<file path="config.mk">
export PLATFORM = ihp-sg13g2
export DESIGN_NAME = btb_update_ctrl
export DESIGN_NICKNAME = d
export VERILOG_FILES = /design/src/rtl/btb_update_ctrl.sv
export SDC_FILE = /design/constraint.sdc
export NUM_CORES = 1
export LEC_CHECK = 0
export ABC_AREA = 1
export BUFFER_PORTS_ARGS = -buffer_cell sg13g2_buf_4
export CORE_MARGIN = 20
export CORE_UTILIZATION = 40
export DETAILED_ROUTE_END_ITERATION = 7
export PLACE_DENSITY = 0.57
export SYNTH_ARGS = -nofsm -noshare
export SYNTH_HDL_FRONTEND = slang
export SYNTH_SLANG_ARGS = --single-unit
</file>
<file path="constraint.sdc">
create_clock -name Clk -period 1.8 [get_ports Clk]
set_input_delay 0.36 -clock Clk [delete_from_list [all_inputs] [get_ports Clk]]
set_output_delay 0.36 -clock Clk [all_outputs]
set_load 0.02 [all_outputs]
</file>
<file path="src/rtl/btb_update_ctrl.sv">
// Write-side controller for the dual-pipe BTB: merges branch resolutions from
// both EX stages, updates the 2-bit predictor and drains an in-order FIFO into the BTB write port.
module btb_update_ctrl #(
  parameter int         QDEPTH   = 4,
  parameter logic [1:0] ALLOC_ST = 2'b10
) (
  input  logic        Clk,
  input  logic        Reset,
  input  logic        Res0Valid,
  input  logic [31:0] Res0PC,
  input  logic [31:0] Res0Target,
  input  logic        Res0Taken,
  input  logic        Res0Hit,
  input  logic [1:0]  Res0State,
  output logic        Res0Ready,
  input  logic        Res1Valid,
  input  logic [31:0] Res1PC,
  input  logic [31:0] Res1Target,
  input  logic        Res1Taken,
  input  logic        Res1Hit,
  input  logic [1:0]  Res1State,
  output logic        Res1Ready,
  output logic        BtbWe,
  output logic [31:0] BtbPC,
  output logic [31:0] BtbTarget,
  output logic [1:0]  BtbState,
  output logic [2:0]  QCount
);

  localparam int PW = $clog2(QDEPTH);
  localparam logic [PW:0] DEPTH_C = (PW+1)'(QDEPTH);
  localparam logic [PW:0] ONE_C   = (PW+1)'(1);
  localparam logic [PW:0] TWO_C   = (PW+1)'(2);

  typedef struct packed {
    logic [31:0] pc;
    logic [31:0] target;
    logic [1:0]  state;
  } entry_t;

  typedef enum logic {
    IDLE,
    WRITE
  } state_t;

  entry_t       fifo_mem [QDEPTH];
  logic [PW-1:0] wr_ptr;
  logic [PW-1:0] rd_ptr;
  logic [PW:0]   count;
  logic [PW:0]   free_slots;
  state_t        fsm_state;
  logic          enq0;
  logic          enq1;
  logic          deq;

  function automatic logic [1:0] next_pred(input logic hit, input logic taken,
                                           input logic [1:0] cur);
    logic [1:0] res;
    res = ALLOC_ST;
    if (hit && taken)
      res = (cur == 2'b11) ? 2'b11 : cur + 2'b01;
    else if (hit && !taken)
      res = (cur == 2'b00) ? 2'b00 : cur - 2'b01;
    return res;
  endfunction

  // Readiness ignores the filter and any same-cycle pop, so a full queue never overflows.
  always_comb begin
    free_slots = DEPTH_C - count;
    Res0Ready  = !Reset && (free_slots >= ONE_C);
    Res1Ready  = !Reset && (Res0Valid ? (free_slots >= TWO_C) : (free_slots >= ONE_C));
    enq0       = Res0Valid && Res0Ready && (Res0Hit || Res0Taken);
    enq1       = Res1Valid && Res1Ready && (Res1Hit || Res1Taken);
    deq        = (count != '0);
  end

  assign QCount = 3'(count);

  // Pipe 0 is older, so it always takes the lower slot on a dual enqueue.
  always_ff @(posedge Clk) begin
    if (enq0)
      fifo_mem[wr_ptr] <= '{pc: Res0PC, target: Res0Target,
                            state: next_pred(Res0Hit, Res0Taken, Res0State)};
    if (enq1)
      fifo_mem[wr_ptr + PW'(enq0)] <= '{pc: Res1PC, target: Res1Target,
                                       state: next_pred(Res1Hit, Res1Taken, Res1State)};
  end

  always_ff @(posedge Clk) begin
    if (Reset) begin
      wr_ptr    <= '0;
      rd_ptr    <= '0;
      count     <= '0;
      fsm_state <= IDLE;
      BtbWe     <= 1'b0;
      BtbPC     <= '0;
      BtbTarget <= '0;
      BtbState  <= '0;
    end else begin
      wr_ptr <= wr_ptr + PW'(enq0) + PW'(enq1);
      rd_ptr <= rd_ptr + PW'(deq);
      count  <= count + (PW+1)'(enq0) + (PW+1)'(enq1) - (PW+1)'(deq);
      case (fsm_state)
        IDLE: begin
          if (deq) begin
            BtbWe     <= 1'b1;
            BtbPC     <= fifo_mem[rd_ptr].pc;
            BtbTarget <= fifo_mem[rd_ptr].target;
            BtbState  <= fifo_mem[rd_ptr].state;
            fsm_state <= WRITE;
          end else begin
            BtbWe <= 1'b0;
          end
        end
        WRITE: begin
          if (deq) begin
            BtbWe     <= 1'b1;
            BtbPC     <= fifo_mem[rd_ptr].pc;
            BtbTarget <= fifo_mem[rd_ptr].target;
            BtbState  <= fifo_mem[rd_ptr].state;
          end else begin
            BtbWe     <= 1'b0;
            fsm_state <= IDLE;
          end
        end
        default: begin
          BtbWe     <= 1'b0;
          fsm_state <= IDLE;
        end
      endcase
    end
  end

endmodule

</file>
<file path="ihp-sg13g2_excerpts/config.mk">
# From ihp-sg13g2/config.mk (excerpt)
# A value set with ?= is a default, which the design's own settings replace.
export DONT_USE_CELLS += \
sg13g2_lgcp_1 \
sg13g2_sighold \
sg13g2_slgcp_1 \
sg13g2_dfrbp_2
export MIN_ROUTING_LAYER    ?= Metal2
export MAX_ROUTING_LAYER    ?= Metal5
</file>
<file path="ihp-sg13g2_excerpts/tech.lef">
# From ihp-sg13g2/lef/sg13g2_tech.lef (excerpt)
LAYER Metal2
  TYPE ROUTING ;
  DIRECTION VERTICAL ;
  PITCH 0.48 ;
  WIDTH 0.20 ;
END Metal2
LAYER Metal3
  TYPE ROUTING ;
  DIRECTION HORIZONTAL ;
  PITCH 0.42 ;
  WIDTH 0.20 ;
END Metal3
LAYER Metal4
  TYPE ROUTING ;
  DIRECTION VERTICAL ;
  PITCH 0.48 ;
  WIDTH 0.20 ;
END Metal4
LAYER Metal5
  TYPE ROUTING ;
  DIRECTION HORIZONTAL ;
  PITCH 0.42 ;
  WIDTH 0.20 ;
END Metal5
# From ihp-sg13g2/lef/sg13g2_stdcell.lef (excerpt)
SITE CoreSite
  CLASS CORE ;
  SIZE 0.48 BY 3.78 ;
END CoreSite
</file>
<file path="ihp-sg13g2_excerpts/setRC.tcl">
# From ihp-sg13g2/setRC.tcl (excerpt)
# kohm/um and pF/um, for estimates until the routed wires are extracted.
set_layer_rc -layer Metal2 -resistance 2.53519E-03 -capacitance 1.69121E-04
set_layer_rc -layer Metal3 -resistance 1.54329E-03 -capacitance 1.82832E-04
set_layer_rc -layer Metal4 -resistance 6.31424E-04 -capacitance 1.66454E-04
set_layer_rc -layer Metal5 -resistance 6.84051E-04 -capacitance 8.57431E-05
set_wire_rc -signal -resistance 2.07259E-03 -capacitance 1.73072E-04
set_wire_rc -clock -resistance 2.48603E-03 -capacitance 1.44812E-04
</file>
<file path="ihp-sg13g2_excerpts/cells.lib">
/* Parts of the Liberty data used for synthesis and timing (excerpt, values as in the source). It
   holds, for a selection of cell families, the type with the most instances after synthesis of run
   1. Some cells of the worst setup path after synthesis of run 1 are included. Delay tables are
   given for some arcs of that path. The other tables are samples, cut to their first index points.
   Everything else is left out. */
/* ihp-sg13g2/lib/sg13g2_stdcell_typ_1p20V_25C.lib */
library (sg13g2_stdcell_typ_1p20V_25C) {
  delay_model : table_lookup;
  capacitive_load_unit (1,pf);
  leakage_power_unit : "1pW";
  time_unit : "1ns";
  voltage_unit : "1V";
  input_threshold_pct_fall : 50;
  input_threshold_pct_rise : 50;
  nom_temperature : 25;
  nom_voltage : 1.2;
  output_threshold_pct_fall : 50;
  output_threshold_pct_rise : 50;
  slew_lower_threshold_pct_fall : 20;
  slew_lower_threshold_pct_rise : 20;
  slew_upper_threshold_pct_fall : 80;
  slew_upper_threshold_pct_rise : 80;
  operating_conditions (sg13g2_stdcell_typ_1p20V_25C) {
    process : 1;
    temperature : 25;
    voltage : 1.2;
  }
  power_lut_template (POWER_7x7ds1) {
    variable_1 : input_transition_time;
    variable_2 : total_output_net_capacitance;
  }
  lu_table_template (TIMING_DELAY_7x7ds1) {
    variable_1 : input_net_transition;
    variable_2 : total_output_net_capacitance;
  }
  power_lut_template (passive_POWER_7x1ds1) {
    variable_1 : input_transition_time;
  }
  cell (sg13g2_a22oi_1) {
    area : 10.8486;
    cell_leakage_power : 138.865;
    pin (Y) {
      direction : "output";
      function : "!((A1*A2)+(B1*B2))";
    }
    pin (A1) {
      direction : "input";
      capacitance : 0.00310361;
    }
    pin (A2) {
      direction : "input";
      capacitance : 0.00309569;
    }
    pin (B1) {
      direction : "input";
      capacitance : 0.00303787;
    }
    pin (B2) {
      direction : "input";
      capacitance : 0.00301539;
    }
  }
  cell (sg13g2_buf_2) {
    area : 9.072;
    pin (X) {
      direction : "output";
      function : "A";
      timing () {
        related_pin : "A";
        timing_sense : positive_unate;
        timing_type : combinational;
        cell_rise (TIMING_DELAY_7x7ds1) {
          index_1 ("0.0186, 0.0966, 0.174, 0.3294, 0.6408, 1.263, 2.5074");
          index_2 ("0.001, 0.0468, 0.078, 0.1296, 0.216, 0.36, 0.6");
          values ( \
            "0.0560683, 0.126202, 0.169967, 0.241918, 0.362315, 0.562233, 0.895548", \
            "0.0935084, 0.164723, 0.20844, 0.280341, 0.400506, 0.601202, 0.934418", \
            "0.117733, 0.190429, 0.234213, 0.306203, 0.42641, 0.626761, 0.960431", \
            "0.152792, 0.229717, 0.272788, 0.344359, 0.46425, 0.664215, 0.997503", \
            "0.200937, 0.287749, 0.330368, 0.401223, 0.520785, 0.719891, 1.05289", \
            "0.26609, 0.368462, 0.411913, 0.48229, 0.601108, 0.800279, 1.13212", \
            "0.354724, 0.48041, 0.528316, 0.600564, 0.719995, 0.917843, 1.24889" \
          );
        }
      }
    }
    pin (A) {
      direction : "input";
      capacitance : 0.00261926;
    }
  }
  cell (sg13g2_dfrbpq_1) {
    area : 48.9888;
    cell_leakage_power : 510.516;
    pin (Q) {
      direction : "output";
      function : "IQ";
    }
    pin (CLK) {
      direction : "input";
      capacitance : 0.00276968;
      internal_power () {
        rise_power (passive_POWER_7x1ds1) {
          index_1 ("0.0186, 0.0966, 0.174");
          values ( \
            "0.0110468, 0.0106605, 0.0106869" \
          );
        }
      }
    }
    pin (D) {
      direction : "input";
      capacitance : 0.00141962;
    }
    pin (RESET_B) {
      direction : "input";
      capacitance : 0.00508666;
    }
    ff (IQ,IQN) {
      clear : "RESET_B'";
      clocked_on : "CLK";
      next_state : "D";
    }
  }
  cell (sg13g2_inv_1) {
    area : 5.4432;
    cell_leakage_power : 63.0032;
    pin (Y) {
      direction : "output";
      function : "!(A)";
    }
    pin (A) {
      direction : "input";
      capacitance : 0.00286745;
    }
  }
  cell (sg13g2_o21ai_1) {
    area : 9.072;
    cell_leakage_power : 126.64;
    pin (Y) {
      direction : "output";
      function : "!((A1+A2)*B1)";
      internal_power () {
        related_pin : "B1";
        rise_power (POWER_7x7ds1) {
          index_1 ("0.0186, 0.0966, 0.174");
          index_2 ("0.001, 0.0234");
          values ( \
            "0.00172614, 0.00224959", \
            "0.00156982, 0.00200902", \
            "0.00172095, 0.00186158" \
          );
        }
      }
    }
    pin (A1) {
      direction : "input";
      capacitance : 0.00337155;
    }
    pin (A2) {
      direction : "input";
      capacitance : 0.0033406;
    }
    pin (B1) {
      direction : "input";
      capacitance : 0.00320963;
    }
  }
  cell (sg13g2_xnor2_1) {
    area : 14.5152;
    pin (Y) {
      direction : "output";
      function : "!(A^B)";
      timing () {
        related_pin : "B";
        timing_sense : non_unate;
        timing_type : combinational;
        cell_rise (TIMING_DELAY_7x7ds1) {
          index_1 ("0.0186, 0.0966, 0.174, 0.3294, 0.6408, 1.263, 2.5074");
          index_2 ("0.001, 0.0234, 0.039, 0.0648, 0.108, 0.18, 0.3");
          values ( \
            "0.04714, 0.18021, 0.270233, 0.418857, 0.667403, 1.08137, 1.77114", \
            "0.0754391, 0.216223, 0.306536, 0.455278, 0.70431, 1.11826, 1.80917", \
            "0.0931871, 0.250497, 0.341779, 0.490536, 0.739384, 1.15429, 1.84316", \
            "0.117208, 0.310498, 0.410206, 0.56315, 0.812356, 1.22616, 1.91621", \
            "0.149833, 0.402467, 0.524303, 0.697577, 0.959387, 1.37655, 2.06584", \
            "0.191337, 0.52849, 0.685582, 0.903255, 1.20989, 1.66133, 2.36013", \
            "0.243792, 0.692733, 0.905899, 1.19166, 1.58563, 2.13011, 2.91259" \
          );
        }
      }
    }
    pin (A) {
      direction : "input";
      capacitance : 0.00562179;
    }
    pin (B) {
      direction : "input";
      capacitance : 0.00508831;
    }
  }
}
</file>
# Use of the excerpt's cells after synthesis of run 1
# synth_cell_usage
cell	n	area_um2
o21ai_1	467	4236.6
dfrbpq_1	338	16558.2
a22oi_1	264	2864.0
inv_1	216	1175.7
buf_2	36	326.6
xnor2_1	2	29.0
other types (20)	591	5016.8
total	1914	30207.0

# Worst setup path after synthesis of run 1, arc by arc
# No wires, ideal clock.
# synth_path_start
path_type	in2reg
input_arrival_ns	0.3600
# synth_path_arcs
cell	arc	edges	input_slew_ns	load_cap_pF	cell_delay_ns
buf_4	A -> X	fall -> fall	0.0000	0.0203	0.0669
a21oi_2	B1 -> Y	fall -> rise	0.0299	0.0341	0.1438
nand2_2	A -> Y	rise -> fall	0.1698	0.0223	0.1268
nor2b_2	A -> Y	fall -> rise	0.1002	0.0138	0.0942
xnor2_1	B -> Y	rise -> rise	0.0866	0.0115	0.1374
nor2b_1	B_N -> Y	rise -> rise	0.1312	0.0027	0.1248
buf_2	A -> X	rise -> rise	0.0549	0.0163	0.0971
nand2b_1	A_N -> Y	rise -> rise	0.0459	0.0087	0.0864
buf_8	A -> X	rise -> rise	0.0559	0.0250	0.0834
buf_16	A -> X	rise -> rise	0.0276	0.0905	0.0781
buf_16	A -> X	rise -> rise	0.0366	0.0353	0.0715
o21ai_1	A2 -> Y	rise -> fall	0.0236	0.0014	0.0426
# synth_path_end
arrival_time_ns	1.5132
required_time_ns	1.6782
slack_ns	0.1651

==> qor.txt, run 1 <==
status = complete, no violations
global-route wire length before repair = 114.1 mm
WL final = 75.77 mm
Comb power frac = 26.2%
DRC violations left = 0
final period utilization = 91.73%
Die X = 314.9 microns
Setup TNS = 0 ps
nature of the critical path startpoint = flip-flop
initial antenna violation count = 0
Final Max Slew Viols = 0
FILL cells = 4294
Tap Cells = 0
die area = 99130 sq um
CTS H-tree depth = 3
# setup viols final = 0
root buf cell = buf_8
GRT Residual Overflow = 0
# port buffers = 211
post-synthesis cell count = 1914
sequential cell area fraction in the yosys report = 54.82%
RSZ-0062 raised after global routing = no
GP Congestion = 0.5251
dominant cell type by area after synthesis = dfrbpq_1
Setup WS pre-CTS = -67.43 ps
CP Capture Type = flip-flop
Fmax = 605.7 MHz
Clock Power Share = 22.1%
DRT Metal2 WL = 38.56 mm
Crit path required time = 2000 ps
GRT Total Usage = 9.811%
clock-pin slew on the worst setup and hold paths = 30 ps
slew of the pin with the lowest slew margin = 365.8 ps
max-capacitance violation count = 0
Synth top area share = 54.82%
Via-to-Cell Ratio = 5.831
Die H = 314.9 microns
Post-Syn Area = 30220 sq um
Metal4 wire length = 2.413 mm
Worst slew margin = 85.41%
ranking of synthesized cells by area = dfrbpq_1 55%, o21ai_1 14%, a22oi_1 9.5%
clock sink total = 338
Crit Path Max Fanout = 8
synth-to-layout area growth = 31.69%
vias in the first global route = 15.83k
latest clock arrival within the worst-skew pair = 340 ps
Sw Share = 26.14%
detailed placement HPWL = 59.25 mm
synthesized flop and latch total = 338
sequential share of power = 51.7%
Core Rows = 72
ANT cells = 0
synthesized area per cell = 15.79 sq um
core area = 74720 sq um
Routed Antenna Nets = 0
CTS tree = done
Pint = 22.02 mW
initial DRC count = 820
number of synthesis warnings = 1
P_leak = 2440 nW
post-synth cell types = 26
Initial Util = 40.44%
total CTS buffers = 52
Max IR drop VDD = 14570 uV
Crit path arrival time = 1850 ps
final-report hold violation count = 0
P_sw = 7.793 mW
NumNets Final = 2769
Metal3 WL = 34.78 mm
post-layout util = 53.25%
Setup CP Type = flip-flop to flip-flop
max-fanout violation count = 0
Ports = 212
skew final = 9.266 ps
fraction of layout cells with a size suffix above 1 = 16.26%
Pre-Repair DR Iteration Count = 5
final worst slack = 148.9 ps
CTS Buffer Depth = 3
WHS = 238.0 ps
WL per Instance = 28.78 microns
fin crit period = 1651 ps
Hold Path Class = primary input to flip-flop
largest net degree at the start of global routing = 9
Pwr per Cell Area = 749.2 nW/um^2
vias = 15.35k
-- metrics by stage --
step	cells	power, mW	cell area (sq um)
final	2633	29.81	39790
after global routing	2633	31.27	39790
after CTS	2633	29.92	39780
after detailed placement	2575	23.28	37340
after global placement	2575	23.10	37340
after floorplan	2251	20.08	32660
-- final cells by class --
class	count	area (sq um)	area share (%)
clock buffers	58	2435	6.119
inverters	218	1190	2.991
multi-input cells	1194	10850	27.28
flip-flops and latches	338	16560	41.62
tie cells	338	2453	6.165
repair buffers	487	6298	15.83
-- worst max-delay path: stages, from the launching register on --
cell	delay, ps
dfrbpq_2	230
nor2_2	60
a21oi_2	160
nand2_2	120
xor2_1	150
nor2_2	110
inv_2	70
nor2_2	150
buf_4	170
buf_2	140
nor2_1	50
o21ai_1	100
-- state kept, by name, summed over array words and instances (netlist names) --
register,count
BtbState,2
QCount,3
fifo_mem,264
rd_ptr,2
fsm_state,1
wr_ptr,2
BtbPC,32
BtbTarget,32
-- power by group through the flow --
| stage | Combinational, mW | Sequential, mW | Clock [mW] |
|---|---|---|---|
| 2_1_floorplan | 4.52 | 15.6 | 0 |
| 3_3_place_gp | 7.65 | 15.4 | 0 |
| 3_5_place_dp | 7.77 | 15.5 | 0 |
| 4_1_cts | 7.83 | 15.4 | 6.65 |
| 5_1_grt | 8.73 | 15.6 | 6.92 |
| 6_report | 7.81 | 15.4 | 6.59 |
-- layer usage --
metal   track usage (%)  up-vias  share of wire [%]
Metal1                -     7993                  -
Metal5                0        -             0.0092
Metal3            16.23      330                 46
Metal4           0.1809        6                3.2
Metal2            23.57     7024                 51
-- cells in the mapped netlist (all sizes together) --
master,instances
nor3,4
xnor2,2
inv,218
dfrbpq,338
o21ai,467
nor2,84
nand3,3
a21oi,146
a22oi,264
nand2b,3
xor2,2
nand2,210
and2,1
tiehi,1
nor2b,8
buf,163
-- path summary, 6_finish.rpt --
check / start / endpoint / slack [ps] / cells past startpoint
worst max-delay path: QCount[0]$_SDFF_PP0_ / fifo_mem[1][55]$_DFFE_PP_ / 150 / 11
worst min-delay path: Res1Target[22] / fifo_mem[2][24]$_DFFE_PP_ / 240 / 3
worst max register to register: QCount[0]$_SDFF_PP0_ / fifo_mem[1][55]$_DFFE_PP_ / 150 / 11
worst min register to register: rd_ptr[1]$_SDFF_PP0_ / rd_ptr[1]$_SDFF_PP0_ / 280 / 1
-- logic make-up after synthesis --
family / share of synthesized area (%)
compound gates: 27.91
xor+xnor: 0.1922
buf+inv: 9.280
flops: 54.82
other cells: 0.02403
simple gates: 7.778
-- timing repair --
item	in CTS	in global routing
hold buffers	0	0
gates resized for setup	0	5
setup buffers	0	0
endpoints found under the setup margin	0	141
-- cell usage in the layout, fill, tap and decap left out, drive strengths merged --
master,instances
a21oi,146
a22oi,264
and2,1
buf,545
dfrbpq,338
inv,218
nand2,210
nand2b,3
nand3,3
nor2,84
nor2b,8
nor3,4
o21ai,467
tiehi,338
xnor2,2
xor2,2
(Power assumes the default switching activity.)
==> run 2: changes to the inputs <==
clock period = 1.75 ns   (was 1.8 ns; I/O delays follow)
==> qor.txt, run 2 (synthesis gave the netlist of run 1 again) <==
nature of the critical path startpoint = flip-flop
total CTS buffers = 52
die area = 99130 sq um
Pwr per Cell Area = 770.3 nW/um^2
Largest Register = fifo_mem
core area = 74720 sq um
final-report hold violation count = 0
final period utilization = 95.46%
slew of the pin with the lowest slew margin = 306.8 ps
latest clock arrival within the worst-skew pair = 340 ps
Max IR drop VDD = 37280 uV
Hold Path Class = primary input to flip-flop
WL per Instance = 28.47 microns
GP Congestion = 0.5197
slowest stage cell, crit path = dfrbpq_1
Core Rows = 72
Via-to-Cell Ratio = 5.892
CP cell instances = nor2_2 -> a21oi_2 -> nand2_2 -> xor2_1 -> nand2b_1 -> nor2b_2 -> buf_1 -> buf_8 -> buf_1 -> a22oi_1 -> o21ai_1
CP dominant cell by count = buf_1
CTS Buffer Depth = 3
root buf cell = buf_8
fraction of layout cells with a size suffix above 1 = 16.36%
global-route wire length before repair = 113.2 mm
Crit path arrival time = 1870 ps
Inst Count DP = 2578
Initial Util = 40.44%
Worst slew margin = 87.76%
# setup viols final = 0
commonest non-fill, non-tap cell in the layout = o21ai_1
GRT Residual Overflow = 0
Crit path largest cell delay = 230 ps
CP Capture Type = flip-flop
max-capacitance violation count = 0
WHS = 230.8 ps
most frequent cells in the layout = 467 x o21ai_1, 338 x dfrbpq_1, 338 x tiehi
Tap Cells = 0
Largest register FFs = 264
CTS H-tree depth = 3
Crit Path Max Fanout = 8
Die X = 314.9 microns
# port buffers = 211
CTS tree = done
max-fanout violation count = 0
largest net degree at the start of global routing = 9
Setup CP Type = flip-flop to flip-flop
fin cells = 2641
DRC violations left = 0
Pre-Repair DR Iteration Count = 5
Largest regs = fifo_mem (264), BtbPC (32), BtbTarget (32)
vias = 15.56k
P_leak = 2441 nW
Die H = 314.9 microns
vias in the first global route = 16.05k
Routed Antenna Nets = 0
skew final = 10.80 ps
NumNets Final = 2777
WL final = 75.19 mm
Ports = 212
fin crit period = 1671 ps
initial DRC count = 778
ANT cells = 0
detailed placement HPWL = 58.93 mm
clock sink total = 338
status = complete, no violations
Crit path required time = 1950 ps
initial antenna violation count = 0
synth-to-layout area growth = 31.99%
Final Max Slew Viols = 0
Fmax = 598.6 MHz
GRT Total Usage = 9.769%
RSZ-0062 raised after global routing = yes
clock-pin slew on the worst setup and hold paths = 30 ps
==> run 2: changes by cell type in the layout (fill, tap and decap cells not counted) <==
cell and change:
nand2b_1 +1, nor2b_2 +1, buf_4 -12, nand2b_2 -1, buf_1 +2, buf_16 -1
nor2b_1 -1, buf_8 +9, dfrbpq_1 +2, dfrbpq_2 -2, buf_2 +10
==> run 2: cell type report <==
class	instances	area (sq um)
clock buffer	58	2435
fill	4229	34840
timing repair buffer	495	6396
sequential	338	16560
multi-input combinational	1194	10850
inverter	218	1190
tie	338	2453
==> run 2: layer usage <==
layer / routed length, microns / track usage [%]
Metal5: 0 / 0
Metal4: 3146 / 0.4825
Metal3: 34820 / 16.59
Metal2: 37230 / 22.62
==> run 2: repair_timing <==
item                                    4_1_cts  5_1_grt
endpoints found under the setup margin        0      140
hold endpoints to repair                      0        0
gates resized for setup                       0        4
hold buffers                                  0        0
setup buffers                                 0        5
==> run 2: power by group <==
| group | internal (mW) | total [mW] | switching, mW |
|---|---|---|---|
| clock network | 4.42 | 6.77 | 2.34 |
| registers | 15.1 | 15.8 | 0.788 |
| logic | 3.24 | 8.11 | 4.88 |
==> run 2: metrics by stage <==
step           utilization, %  area [sq um]  TNS [ps]  setup slack (ps)  total power [mW]
6_report                53.38         39880         0             79.40             30.72
5_1_grt                 53.38         39880     -1909            -67.70             32.26
4_1_cts                 53.30         39830         0             93.02             30.88
3_5_place_dp            50.04         37390     -9077            -93.08             24.04
3_3_place_gp            50.04         37390     -4134            -72.22             23.86
2_1_floorplan               -         32660         0             125.1             20.65
==> run 2: path summary, 6_finish.rpt <==
kind,start,to,slack [ps],cells past startpoint
setup / recovery,QCount[0]$_SDFF_PP0_,fifo_mem[0][37]$_DFFE_PP_,80,11
hold reg to reg,fifo_mem[1][25]$_DFFE_PP_,fifo_mem[1][25]$_DFFE_PP_,290,2
setup reg to reg,QCount[0]$_SDFF_PP0_,fifo_mem[0][37]$_DFFE_PP_,80,11
hold / removal,Res1PC[24],fifo_mem[3][58]$_DFFE_PP_,230,3
==> run 2: critical path, delay by kind of cell (launching register included) <==
kind	cells	cell delay (ps)
AND/OR/NAND/NOR	4	460
buffers and inverters	3	350
AO/OA/AOI/OAI	3	300
flip-flops	1	230
XOR/XNOR	1	190
==> run 3: changes to the inputs <==
ABC_AREA = unset   (was 1)
PLACE_DENSITY = 0.56   (was 0.57)
==> qor.txt, run 3 <==
status = complete, no violations
Largest register FFs = 264
final period utilization = 93.23%
R2R Setup Slk = 120 ps
post-layout util = 51.24%
CTS H-tree depth = 3
Fmax = 612.9 MHz
total CTS buffers = 52
Critical path origin = QCount[0]$_SDFF_PP0_
CTS tree = done
Die H = 322.8 microns
synthesized flop and latch total = 338
Tap Cells = 0
Pwr per Cell Area = 653.2 nW/um^2
ranking of synthesized cells by area = dfrbpq_1 52%, a22oi_1 8.9%, mux4_1 7.9%
max-fanout violation count = 0
Seq. cell area = 16560 sq um
Largest Register = fifo_mem
detailed placement HPWL = 62.03 mm
worst flop-to-flop path endpoint = fifo_mem[1][8]$_DFFE_PP_
GRT Total Usage = 9.817%
final-report hold violation count = 0
Die X = 322.8 microns
RR Startpoint = QCount[0]$_SDFF_PP0_
Initial Util = 40.51%
NumNets Final = 2553
FILL cells = 4393
fin crit period = 1632 ps
Setup CP Type = flip-flop to flip-flop
initial antenna violation count = 0
ANT cells = 0
Largest regs = fifo_mem (264), BtbPC (32), BtbTarget (32)
core area = 78950 sq um
CP Capture Type = flip-flop
cells on worst reg2reg path = 11
Final Max Slew Viols = 0
# port buffers = 211
WL final = 78.96 mm
Ports = 212
Setup TNS = 0 ps
# setup viols final = 0
WL per Instance = 32.67 microns
most frequent cells in the layout = 338 x tiehi, 337 x dfrbpq_1, 332 x nand2_1
largest net degree at the start of global routing = 9
Top FF cell, synth = dfrbpq_1
Max IR drop VDD = 21240 uV
Crit path arrival time = 1790 ps
P_leak = 2686 nW
final worst slack = 118.4 ps
slew of the pin with the lowest slew margin = 449.0 ps
root buf cell = buf_16
area post-placement = 37820 sq um
commonest non-fill, non-tap cell in the layout = tiehi
Core Rows = 74
Multi-input gate area = 12260 sq um
Pre-Repair DR Iteration Count = 5
clock-pin slew on the worst setup and hold paths = 30 ps
CP Capture Point = fifo_mem[1][8]$_DFFE_PP_
RSZ-0062 raised after global routing = no
skew final = 7.337 ps
initial DRC count = 667
Setup WS pre-CTS = -156.9 ps
latest clock arrival within the worst-skew pair = 280 ps
Pwr Total = 26.42 mW
Crit path required time = 1910 ps
Worst slew margin = 82.09%
Crit Path Max Fanout = 8
Post-Syn Area = 31980 sq um
global-route wire length before repair = 117.4 mm
Via-to-Cell Ratio = 5.995
GP Congestion = 0.5204
nature of the critical path startpoint = flip-flop
CTS Buffer Depth = 3
fin area = 40450 sq um
synthesized area per cell = 18.58 sq um
Hold Path Class = primary input to flip-flop
post-synthesis cell count = 1721
vias in the first global route = 15.35k
synth-to-layout area growth = 26.50%
clock sink total = 338
post-CTS setup buffer count = 0
fraction of layout cells with a size suffix above 1 = 15.85%
dominant cell type by area after synthesis = dfrbpq_1
Routed Antenna Nets = 0
Synth top area share = 51.79%
synth cell count leaders = 338 x dfrbpq_1, 332 x nand2_1, 261 x a22oi_1
number of synthesis warnings = 1
vias = 14.49k
DRC violations left = 0
max-capacitance violation count = 0
post-synth cell types = 31
GRT Residual Overflow = 0
count leader, synth = dfrbpq_1
sequential cell area fraction in the yosys report = 51.79%
die area = 104200 sq um
CTS Hold Bufs = 0
## run 3: cell type report
| class | instances | area share, % |
|---|---|---|
| tie cells | 338 | 6.064 |
| repair buffers | 478 | 14.36 |
| inverters | 135 | 1.830 |
| clock buffers | 58 | 6.503 |
| multi-input cells | 1070 | 30.31 |
| flip-flops and latches | 338 | 40.94 |
## run 3: worst min path at each step
stage	startpoint	endpoint	slack [ps]	depth (start not counted)
floorplan	fifo_mem[0][0]$_DFFE_PP_	fifo_mem[0][0]$_DFFE_PP_	270	2
global placement	fifo_mem[2][57]$_DFFE_PP_	fifo_mem[2][57]$_DFFE_PP_	280	2
detailed placement	fifo_mem[2][3]$_DFFE_PP_	fifo_mem[2][3]$_DFFE_PP_	280	2
CTS	Reset	QCount[1]$_SDFF_PP0_	180	2
global route	Reset	QCount[1]$_SDFF_PP0_	180	2
finish	Reset	QCount[1]$_SDFF_PP0_	230	2
## run 3: cells by family after synthesis
family	count (synthesis)	synth area share (%)
AO/OA/AOI/OAI	348	11.42
XOR/XNOR	4	0.1816
buffers and inverters	312	9.869
flip-flops	338	51.79
multiplexers	140	12.07
other	1	0.02270
AND/OR/NAND/NOR	578	14.65
## run 3: worst max-delay path, cell delays in order (launching register included)
cell and delay (ps):
dfrbpq_2 230, nor2_2 70, a21o_2 210, inv_4 80, buf_2 120, and3_1 130, buf_8 100, buf_8 100
buf_8 80, buf_2 130, a22oi_1 110, mux2_1 130
## run 3: repair_timing
item	in CTS	in global routing
endpoints found under the setup margin	8	12
hold endpoints to repair	0	0
gates resized for setup	2	2
gates cloned	0	0
## run 3: report_power, final
| group | internal, mW | total, mW | switching (mW) |
|---|---|---|---|
| sequential | 14.1 | 15.1 | 1.01 |
| combinational | 2.19 | 4.05 | 1.85 |
| clock | 4.82 | 7.27 | 2.46 |
## run 3: stage by stage
| stage | hold slack, ps | cells |
|---|---|---|
| 2_1_floorplan | 269.9 | 2058 |
| 3_3_place_gp | 279.5 | 2356 |
| 3_5_place_dp | 282.1 | 2359 |
| 4_1_cts | 183.1 | 2417 |
| 5_1_grt | 178.8 | 2417 |
| 6_report | 233.2 | 2417 |
## run 3: layer usage
metal	track usage, %	wire, microns
Metal2	22.35	38710
Metal3	17.34	38340
Metal5	0	0
Metal4	0.004110	1912
